### src/rtl/keypad_scanner.sv
// rtl/keypad_scanner.sv - 4x4 matrix keypad scanner, debouncer and key decoder
//
// Ports:
//   clk            system clock
//   RST            synchronous active-high reset
//   row_in[3:0]    keypad rows, active-low, asynchronous (bit 0 = top row)
//   col_out[3:0]   column drive, one-hot active-low (bit 0 = leftmost column)
//   keypad_input   last accepted digit, held until the next digit
//   read_input     one-cycle strobe, the cycle after keypad_input updates
//   operator_input held one-hot operator: 001 add, 010 sub, 100 mul
//   equal_input    one-cycle "=" pulse
//   clear_out      one-cycle clear pulse
module keypad_scanner #(
    parameter int SCAN_DIV        = 1000,
    parameter int DEBOUNCE_CYCLES = 200000
) (
    input  logic       clk,
    input  logic       RST,
    input  logic [3:0] row_in,
    output logic [3:0] col_out,
    output logic [3:0] keypad_input,
    output logic       read_input,
    output logic [2:0] operator_input,
    output logic       equal_input,
    output logic       clear_out
);

    localparam int SW = $clog2(SCAN_DIV);
    localparam int DW = $clog2(DEBOUNCE_CYCLES + 1);
    localparam logic [SW-1:0] SCAN_LAST = SW'(SCAN_DIV - 1);
    localparam logic [DW-1:0] DEB_LAST  = DW'(DEBOUNCE_CYCLES - 1);

    typedef enum logic [2:0] {
        SCAN,
        DEBOUNCE,
        DECODE,
        STROBE,
        WAIT_RELEASE
    } state_t;

    state_t        state, state_nx;
    logic [3:0]    rows_m, rows_s;
    logic [3:0]    cand, cand_nx;
    logic [1:0]    col_idx, col_idx_nx;
    logic [SW-1:0] scan_cnt, scan_cnt_nx;
    logic [DW-1:0] cnt, cnt_nx;
    logic [3:0]    keypad_nx;
    logic [2:0]    op_nx;

    logic [1:0]    row_idx;
    logic          one_low;
    logic          key_is_digit, key_is_eq, key_is_clr;
    logic [3:0]    key_digit;
    logic [2:0]    key_op;

    assign col_out = ~(4'b0001 << col_idx);

    // Row index of the single low row in the candidate; one_low is false
    // for ghost/multi-key patterns, which are then swallowed without output.
    always_comb begin
        row_idx = 2'd0;
        one_low = 1'b1;
        case (cand)
            4'b1110: row_idx = 2'd0;
            4'b1101: row_idx = 2'd1;
            4'b1011: row_idx = 2'd2;
            4'b0111: row_idx = 2'd3;
            default: one_low = 1'b0;
        endcase
    end

    always_comb begin
        key_is_digit = 1'b0;
        key_is_eq    = 1'b0;
        key_is_clr   = 1'b0;
        key_digit    = 4'd0;
        key_op       = 3'b000;
        case ({row_idx, col_idx})
            4'd0:  begin key_is_digit = 1'b1; key_digit = 4'd1; end
            4'd1:  begin key_is_digit = 1'b1; key_digit = 4'd2; end
            4'd2:  begin key_is_digit = 1'b1; key_digit = 4'd3; end
            4'd3:  key_op = 3'b001;
            4'd4:  begin key_is_digit = 1'b1; key_digit = 4'd4; end
            4'd5:  begin key_is_digit = 1'b1; key_digit = 4'd5; end
            4'd6:  begin key_is_digit = 1'b1; key_digit = 4'd6; end
            4'd7:  key_op = 3'b010;
            4'd8:  begin key_is_digit = 1'b1; key_digit = 4'd7; end
            4'd9:  begin key_is_digit = 1'b1; key_digit = 4'd8; end
            4'd10: begin key_is_digit = 1'b1; key_digit = 4'd9; end
            4'd11: key_op = 3'b100;
            4'd12: key_is_clr = 1'b1;
            4'd13: begin key_is_digit = 1'b1; key_digit = 4'd0; end
            4'd14: key_is_eq = 1'b1;
            default: ;
        endcase
    end

    always_comb begin
        state_nx     = state;
        cand_nx      = cand;
        col_idx_nx   = col_idx;
        scan_cnt_nx  = scan_cnt;
        cnt_nx       = cnt;
        keypad_nx    = keypad_input;
        op_nx        = operator_input;
        read_input   = 1'b0;
        equal_input  = 1'b0;
        clear_out    = 1'b0;
        case (state)
            SCAN: begin
                if (scan_cnt == SCAN_LAST) begin
                    scan_cnt_nx = '0;
                    if (rows_s != 4'b1111) begin
                        cand_nx  = rows_s;
                        cnt_nx   = '0;
                        state_nx = DEBOUNCE;
                    end else begin
                        col_idx_nx = col_idx + 2'd1;
                    end
                end else begin
                    scan_cnt_nx = scan_cnt + 1'b1;
                end
            end
            DEBOUNCE: begin
                if (rows_s != cand) begin
                    state_nx    = SCAN;
                    col_idx_nx  = col_idx + 2'd1;
                    scan_cnt_nx = '0;
                    cnt_nx      = '0;
                end else if (cnt == DEB_LAST) begin
                    cnt_nx   = '0;
                    state_nx = one_low ? DECODE : WAIT_RELEASE;
                end else begin
                    cnt_nx = cnt + 1'b1;
                end
            end
            DECODE: begin
                cnt_nx   = '0;
                state_nx = WAIT_RELEASE;
                if (key_is_digit) begin
                    keypad_nx = key_digit;
                    state_nx  = STROBE;
                end
                if (key_op != 3'b000) begin
                    op_nx = key_op;
                end
                // "=" and "*" both end the held operator; it stays visible
                // during the pulse cycle and drops on the following edge.
                if (key_is_eq) begin
                    equal_input = 1'b1;
                    op_nx       = 3'b000;
                end
                if (key_is_clr) begin
                    clear_out = 1'b1;
                    op_nx     = 3'b000;
                end
            end
            STROBE: begin
                read_input = 1'b1;
                cnt_nx     = '0;
                state_nx   = WAIT_RELEASE;
            end
            WAIT_RELEASE: begin
                if (rows_s == 4'b1111) begin
                    if (cnt == DEB_LAST) begin
                        cnt_nx      = '0;
                        state_nx    = SCAN;
                        col_idx_nx  = col_idx + 2'd1;
                        scan_cnt_nx = '0;
                    end else begin
                        cnt_nx = cnt + 1'b1;
                    end
                end else begin
                    cnt_nx = '0;
                end
            end
            default: state_nx = SCAN;
        endcase
    end

    always_ff @(posedge clk) begin
        if (RST) begin
            rows_m         <= 4'b1111;
            rows_s         <= 4'b1111;
            state          <= SCAN;
            cand           <= 4'b1111;
            col_idx        <= 2'd0;
            scan_cnt       <= '0;
            cnt            <= '0;
            keypad_input   <= 4'd0;
            operator_input <= 3'b000;
        end else begin
            rows_m         <= row_in;
            rows_s         <= rows_m;
            state          <= state_nx;
            cand           <= cand_nx;
            col_idx        <= col_idx_nx;
            scan_cnt       <= scan_cnt_nx;
            cnt            <= cnt_nx;
            keypad_input   <= keypad_nx;
            operator_input <= op_nx;
        end
    end

endmodule

### config.mk
export PLATFORM = ihp-sg13g2
export DESIGN_NAME = keypad_scanner
export DESIGN_NICKNAME = d
export VERILOG_FILES = /design/src/rtl/keypad_scanner.sv
export SDC_FILE = /design/constraint.sdc
export NUM_CORES = 1
export LEC_CHECK = 0
export ABC_AREA = 1
export ABC_CLOCK_PERIOD_IN_PS = 1300
export BUFFER_PORTS_ARGS = -buffer_cell sg13g2_buf_2
export CAP_MARGIN = 0
export CORE_ASPECT_RATIO = 2
export CORE_MARGIN = 17
export CORE_UTILIZATION = 45
export CTS_CLUSTER_SIZE = 6
export DETAILED_ROUTE_END_ITERATION = 16
export PLACE_DENSITY = 0.7
export RECOVER_POWER = 100
export REMOVE_ABC_BUFFERS = 1
export SYNTH_ARGS = -nofsm -noshare
export SYNTH_HDL_FRONTEND = slang
export SYNTH_SLANG_ARGS = --single-unit
### constraint.sdc
create_clock -name clk -period 1.3 [get_ports clk]
set_input_delay 0.195 -clock clk [delete_from_list [all_inputs] [get_ports clk]]
set_output_delay 0.195 -clock clk [all_outputs]
set_load 0.01 [all_outputs]
* Word-level counts from Yosys, hierarchy flattened *
Index checks and enable logic that the tools add are counted.

storage, ports and cells
  bits in registers = 52
  input bits = 6
  output and inout bits = 14
  word-level logic and storage cells = 105

cells by class
  $add $sub $neg = 3
  equality and inequality tests = 34
  shift-type cells = 1
  muxes and demuxes = 41
  bitwise operators = 1
  reduce and logical (&&, ||, !) cells = 16

operator list
  kind                   count
  $mux 18                5
  $pmux 18 s4            1
  $eq 4x4->1 const B     11
  $mux 10                4
  $pmux 4 s9             1
  $mux 3                 11
  $pmux 10 s3            1
  $eq 4x3->1 const B     5
  $add 18x1->18 const B  1
  $eq 18x18->1 const B   1
  $pmux 3 s5             1
  $ne 2x2->1 const B     6
  $pmux 2 s3             2
  $add 10x1->10 const B  1
  $eq 10x10->1 const B   1
  $mux 2                 5
  $reduce_or 10->1       1
  $mux 1                 9
  $pmux 3 s3             1
  $reduce_bool 3->1      3
  $eq 4x2->1 const B     2
  $eq 3x2->1 const B     2
  $reduce_and 3->1       2
  $reduce_and 6->1       1
  17 further kinds       18

* Logic depth before layout (Yosys ltp) *
Gate-level depths: netlist of the first run.

  word-level depth = 8
  gate-level depth with buffers = 13
  gate-level depth less buffers = 12

* Worst setup path before layout of the first run *
No wires, ideal clock.

  path type = register to register
  from = register cnt[0]
  to = register scan_cnt[9]
  library setup time = 118 ps
  data arrival time = 1015 ps
  data required time = 1182 ps
  slack = 167 ps
  stages on the path, launching flop included = 14
  path buffers = 1
  period minus slack after synthesis = 1133 ps
  cell sequence = dfrbpq_1 -> nand2_1 -> inv_1 -> nand2_1 -> inv_1 -> nand2_1 -> nor2_2 -> nor2_1 -> nor2_2 -> buf_8 -> nand3_1 -> inv_1 -> nand2_1 -> nor2b_1

between the ends
  word-level cells in the longest chain between the ends = 3

RTL lines
  what                               RTL line  text
  from (decl)                        46        logic [DW-1:0] cnt, cnt_nx;
  from (signal assigned)             199       cnt <= cnt_nx;
  $eq 18x18->1                       165       if (cnt == DEB_LAST) begin
  $ne 2x2->1 (no source line)        --
  $reduce_and 4->1 (no source line)  --
  to (signal assigned)               198       scan_cnt <= scan_cnt_nx;
  to (decl)                          45        logic [SW-1:0] scan_cnt, scan_cnt_nx;

Every way passes these cells.
A chain may end at the register's enable or synchronous reset.

* Worst setup path in the final report of the first run *
  from = register scan_cnt[1]
  to = register cnt[11]

between the ends
  word-level cells in the longest chain between the ends = 3

RTL lines
  what                               RTL line  text
  $eq 10x10->1                       111       if (scan_cnt == SCAN_LAST) begin
  $ne 2x2->1 (no source line)        --
  $reduce_and 3->1 (no source line)  --

Every way passes these cells.

==> summary.md, run 1 <==
| Metric | Value |
|---|---|
| First DRT Iteration DRCs | `191` |
| Detailed Route WL | `9.98 mm` |
| Fmax | `0.740 GHz` |
| Grt total ovfl | `0` |
| Global-route wire length before repair | `15.2 mm` |
| Routing usage on Metal3 | `7.36%` |
| Slowest CP cell | `dfrbpq_1` |
| DRC violations left | `0` |
| Metal2 GRT Util | `21.5%` |
| Post-synthesis sequential area ratio | `49.0%` |
| Pre-antenna DRT Iters | `4` |
| Chip height | `186 um` |
| Root Driver | `buf_8` |
| Final Max Slew Viols | `0` |
| Setup ws final | `-0.0520 ns` |
| Synth warn | `1` |
| Die W | `110 um` |
| Relative slew slack | `91.2%` |
| Core ar. | `0.0111 mm^2` |
| Pins over their fanout limit | `0` |
| Final core utilization | `61.9%` |
| Overall routing resource usage | `6.74%` |
| WS Path Type | `register to register` |
| CP Cell Sequence | `nand3_1 > buf_2 > nor2_2 > nand3_1 > nand2_2 > nand2_2 > buf_1 > inv_2 > buf_8 > and3_1 > nor2_1 > nor2_1` |
| Worst Hold Launch | `row_in[2]` |
| N_diodes | `0` |
| TritonCTS Sinks | `52` |
| Fin. Hold Viols | `0` |
| Total CTS buffers | `9` |
| Clk slew on worst S/H paths | `0.03 ns` |
| Tmin final | `1.35 ns` |
| Worst R2R Path Depth | `12` |
| Yosys cell types | `26` |
| Vias | `2,726` |
| VDD IR max | `0.00501 V` |
| H-tree Lvls | `3` |
| Total power | `4700 uW` |
| Worst Max-Slew Pin Slew | `0.220 ns` |
| Dpl hpwl | `7.32 mm` |
| Synth Register Bits | `52` |
| GRT busiest layer | `Metal2` |
| Most frequent cells in the layout | `buf_1 (70), tiehi (52), inv_1 (40), dfrbpq_1 (40), nand2_1 (38)` |
| Synthesized instance count | `368` |
| Share of cells above drive strength 1 | `24.2%` |
| R2R Path Start | `scan_cnt[1]` |
| I/O Buffers | `19` |
| Largest net degree at the start of global routing | `9` |
| Clk_skew | `0.00413 ns` |
| CTS tree | `done` |
| Worst reg2reg endpoint | `cnt[11]` |
| Max cap viols | `0` |
| CP peak stage delay | `0.19 ns` |
| Critical path arrival | `1.40 ns` |
| Metal4 Track Usage GR | `0.143%` |
| Hold Crit Depth | `2` |
| Mapped Area | `0.00520 mm^2` |
| Multi-input gate area | `0.00257 mm^2` |
| Period utilization | `104%` |
| Initial Util | `46.8%` |
| Required time of the critical path | `1.35 ns` |
| Hold Crit Class | `input port to register` |
| RSZ-0062 raised after global routing | `yes` |
| Startpoint Class | `register` |
| WL/cell | `19.1 um` |
| Commonest non-fill, non-tap cell in the layout | `buf_1` |
| Cell Pwr Density | `683 mW/mm^2` |
| Fillers | `626` |
| Clock buffer depth | `2` |
| Gp weighted congestion | `0.438` |
| Worst Hold Endpoint | `rows_m[2]` |
| IO Count | `20` |
| Worst-path fanout max | `4` |
| Status | `complete, but fails checks` |
| Failing checks | `negative setup slack` |
| P_leak | `0.292 uW` |
| Die ar. | `0.0205 mm^2` |
| Skew-Pair Late Insertion Delay | `0.18 ns` |
| Drt via density | `5.23` |
| Via count of the first global-routing pass | `2,522` |
| Initial antenna violation count | `0` |
| Syn Area/Cell | `14.1 um^2` |
| Worst Setup SP | `scan_cnt[1]` |
| Worst Setup End Kind | `register` |
| Nets | `525` |
| Final setup viols | `8` |
| FP Rows | `39` |
| R2R setup slack | `-0.05 ns` |
| Tap cells | `0` |
| ANT nets after route | `0` |
| Area delta synth->final | `32.2%` |
| Register area | `0.00257 mm^2` |
## registers in the layout (all words and copies together), names as in the netlist
register        cells
rows_s              4
scan_cnt           10
state               3
rows_m              4
keypad_input        4
operator_input      3
cnt                18
cand                4
col_idx             2
## critical path: cells and delay by family (launching register included)
family / cells / cell delay (ns)
flops: 1 / 0.19
simple gates: 8 / 0.71
buf+inv: 4 / 0.32
## layer usage
metal / wire length, um / up-vias
Metal3: 2940 / 84
Metal5: 0 / -
Metal2: 6560 / 1155
Metal1: - / 1487
Metal4: 478 / 0
## worst max-delay path by stage
stage,endpoint,slack (ns),depth (start not counted)
6_report,cnt[11],-0.05,12
5_1_grt,cnt[11],-0.15,12
4_1_cts,col_idx[0],-0.01,12
3_5_place_dp,col_idx[0],-0.06,11
3_3_place_gp,cnt[13],-0.02,9
2_1_floorplan,cnt[11],0.05,9
## metrics by stage
stage / setup WS [ns] / cells / setup TNS, ns / hold WS, ns / instance area (um^2)
2_1_floorplan: 0.0533 / 412 / 0 / 0.248 / 5490
3_3_place_gp: -0.0216 / 480 / -0.0292 / 0.256 / 6050
3_5_place_dp: -0.0571 / 480 / -0.141 / 0.258 / 6050
4_1_cts: -0.0137 / 496 / -0.0304 / 0.162 / 6330
5_1_grt: -0.148 / 521 / -3.07 / 0.157 / 6880
6_report: -0.0520 / 521 / -0.144 / 0.171 / 6880
## synth_stat cells
cell,instances,area (um^2)
nand4_1,2,21.8
nor3_1,31,281
o21ai_1,21,191
buf_8,1,23.6
xor2_1,1,14.5
nor2_1,48,348
nand3b_1,1,12.7
nor2b_1,11,99.8
a21oi_2,1,14.5
buf_1,4,29.0
nor2_2,6,65.3
nand3_1,17,154
and2_1,2,18.1
nor4_2,1,21.8
tiehi,1,7.26
inv_1,45,245
nand2_2,3,32.7
buf_4,2,29.0
a21oi_1,36,327
nand2b_1,16,145
nor3_2,5,81.6
nor2b_2,3,38.1
xnor2_1,4,58.1
nand2_1,53,385
dfrbpq_1,52,2550
and3_1,1,12.7
## area by class of cell
cell class | instances | area share, %
inverter | 45 | 3.85
clock buffer | 9 | 3.09
timing repair buffer | 96 | 12.6
clock inverter | 4 | 0.316
sequential | 52 | 37.3
multi-input combinational | 263 | 37.4
tie | 52 | 5.49
## power by group
part           switching (uW)  internal, uW  total [uW]
sequential               37.7          2260        2300
combinational             810           675        1490
clock                     398           519         916
total                    1250          3450        4700
## timing repair
item,CTS,global route
pin swaps,5,30
setup buffers,3,27
hold buffers,0,0
gates resized for setup,6,84
setup endpoints to repair,10,42
## cells by family after synthesis
logic type / share of synthesized area, %
AOI/OAI and AO/OA: 10.2
xor gates and xnor gates: 1.39
buffers and inverters: 6.28
DFF: 49.0
other: 0.139
and+or+nand+nor: 33.0
(Power assumes the default switching activity.)
==> inputs of run 2 (changes only) <==
--- a/config.mk
+++ b/config.mk
@@ -7,14 +7,13 @@
 export LEC_CHECK = 0
 export ABC_AREA = 1
 export ABC_CLOCK_PERIOD_IN_PS = 1300
-export BUFFER_PORTS_ARGS = -buffer_cell sg13g2_buf_2
 export CAP_MARGIN = 0
 export CORE_ASPECT_RATIO = 2
 export CORE_MARGIN = 17
 export CORE_UTILIZATION = 45
 export CTS_CLUSTER_SIZE = 6
 export DETAILED_ROUTE_END_ITERATION = 16
-export PLACE_DENSITY = 0.7
+export DONT_BUFFER_PORTS = 1
 export RECOVER_POWER = 100
 export REMOVE_ABC_BUFFERS = 1
 export SYNTH_ARGS = -nofsm -noshare
==> summary.md, run 2 (synthesis gave the netlist of run 1 again) <==
| Metric | Value |
|---|---|
| Most frequent cells in the layout | `buf_1 (64), tiehi (52), inv_1 (43)` |
| Global-route wire length before repair | `15.2 mm` |
| Dpl hpwl | `7.41 mm` |
| WS Path Type | `register to register` |
| Clock buffer depth | `2` |
| Core ar. | `0.0111 mm^2` |
| Reg with most FFs | `cnt` |
| Grt total ovfl | `0` |
| Die W | `110 um` |
| IO Count | `20` |
| Nets | `504` |
| Multi-input gate area | `0.00251 mm^2` |
| Status | `completed` |
| Register area | `0.00257 mm^2` |
| Fmax | `0.804 GHz` |
| Final Max Slew Viols | `0` |
| Detailed Route WL | `9.66 mm` |
| Initial Util | `46.8%` |
| Worst-path fanout max | `3` |
| Max cap viols | `0` |
| CTS tree | `done` |
| Fin. Hold Viols | `0` |
| FP Rows | `39` |
| Die ar. | `0.0205 mm^2` |
| Gp weighted congestion | `0.446` |
| P_leak | `0.307 uW` |
| Clk slew on worst S/H paths | `0.03 ns` |
| I/O Buffers | `0` |
| Commonest non-fill, non-tap cell in the layout | `buf_1` |
| Initial antenna violation count | `0` |
| RSZ-0062 raised after global routing | `yes` |
| First DRT Iteration DRCs | `155` |
| Cells after DPL | `461` |
| Final setup viols | `0` |
| Chip height | `186 um` |
| Pre-antenna DRT Iters | `4` |
| Worst Max-Slew Pin Slew | `0.227 ns` |
| Overall routing resource usage | `6.81%` |
| Pins over their fanout limit | `0` |
| Share of cells above drive strength 1 | `19.8%` |
| Critical path arrival | `1.30 ns` |
| N_diodes | `0` |
| Tap cells | `0` |
| Fillers | `638` |
| Area delta synth->final | `26.0%` |
| Final std cells w/o fill | `500` |
| Cell Pwr Density | `667 mW/mm^2` |
| Max reg flops | `18` |
| CP Cell Sequence | `buf_1 > xnor2_1 > nand2_2 > nor3_2 > nor2b_1 > o21ai_1 > buf_1 > nand3_1 > nor2_1` |
| Skew-Pair Late Insertion Delay | `0.18 ns` |
| Vias | `2,623` |
| Via count of the first global-routing pass | `2,452` |
| # hold bufs at CTS | `0` |
| Tmin final | `1.24 ns` |
| H-tree Lvls | `3` |
| Period utilization | `95.7%` |
| Root Driver | `buf_8` |
| Largest registers | `cnt (18), scan_cnt (10)` |
| WL/cell | `19.3 um` |
| Largest net degree at the start of global routing | `20` |
| Startpoint Class | `register` |
| Drt via density | `5.25` |
| CP peak stage delay | `0.18 ns` |
| VDD IR max | `0.00706 V` |
| Relative slew slack | `90.9%` |
| Slowest CP cell | `dfrbpq_1` |
| Post-Layout Inst Area | `0.00656 mm^2` |
| Total CTS buffers | `9` |
| TritonCTS Sinks | `52` |
| Clk_skew | `0.00421 ns` |
| Worst Setup End Kind | `register` |
| ANT nets after route | `0` |
| Area after DPL | `0.00589 mm^2` |
| DRC violations left | `0` |
| CP most frequent cell | `buf_1` |
| Hold Crit Class | `input port to register` |
| Required time of the critical path | `1.36 ns` |
[run 2: final timing paths]
path              startpoint                end  slack, ns  depth (start not counted)
setup reg to reg   rows_s[1]            cnt[11]       0.06                          9
hold / removal           RST  operator_input[1]       0.07                          1
hold reg to reg    rows_m[1]          rows_s[1]       0.27                          1
setup / recovery   rows_s[1]            cnt[11]       0.06                          9
[run 2: where the power goes]
group / switching [uW] / internal (uW) / total (uW)
sequential: 43.6 / 2260 / 2300
clock: 395 / 519 / 914
combinational: 711 / 453 / 1160
[run 2: worst max-delay path, delay by kind of cell (launching register included)]
family	cells	cell delay (ns)
AO/OA/AOI/OAI	1	0.18
AND/OR/NAND/NOR	5	0.44
buffers and inverters	2	0.20
flip-flops	1	0.18
XOR/XNOR	1	0.12
[run 2: layout make-up]
type                            instances  share of cell area, %
Inverter                               45                   3.96
Clock buffer                            9                   3.24
Clock inverter                          4                  0.332
Multi-Input combinational cell        263                   38.3
Timing Repair Buffer                   75                   9.21
Sequential cell                        52                   39.2
Tie cell                               52                   5.75
[run 2: metrics by stage]
stage / hold WS (ns) / TNS [ns] / worst slack (ns) / utilization [%] / total power, uW
4_1_cts: 0.0703 / -0.00339 / -0.00339 / 55.5 / 4310
6_report: 0.0738 / 0 / 0.0563 / 59.0 / 4380
3_3_place_gp: 0.254 / -0.0315 / -0.0102 / 53.0 / 3360
5_1_grt: 0.0618 / -0.442 / -0.0484 / 59.0 / 4600
3_5_place_dp: 0.255 / -0.101 / -0.0364 / 53.0 / 3360
2_1_floorplan: 0.248 / 0 / 0.0533 / - / 2960
[run 2: repair_timing]
| action | in CTS | in global routing |
|---|---|---|
| setup endpoints to repair | 10 | 39 |
| setup buffers | 3 | 23 |
| gates resized for setup | 9 | 62 |
| pin swaps | 2 | 26 |
[run 2: routing by layer]
| layer | vias to the layer above | track usage, % | wire length [um] |
|---|---|---|---|
| Metal1 | 1443 | - | - |
| Metal2 | 1107 | 21.4 | 6200 |
| Metal3 | 73 | 7.74 | 2980 |
| Metal4 | 0 | 0 | 474 |
| Metal5 | - | 0 | 0 |
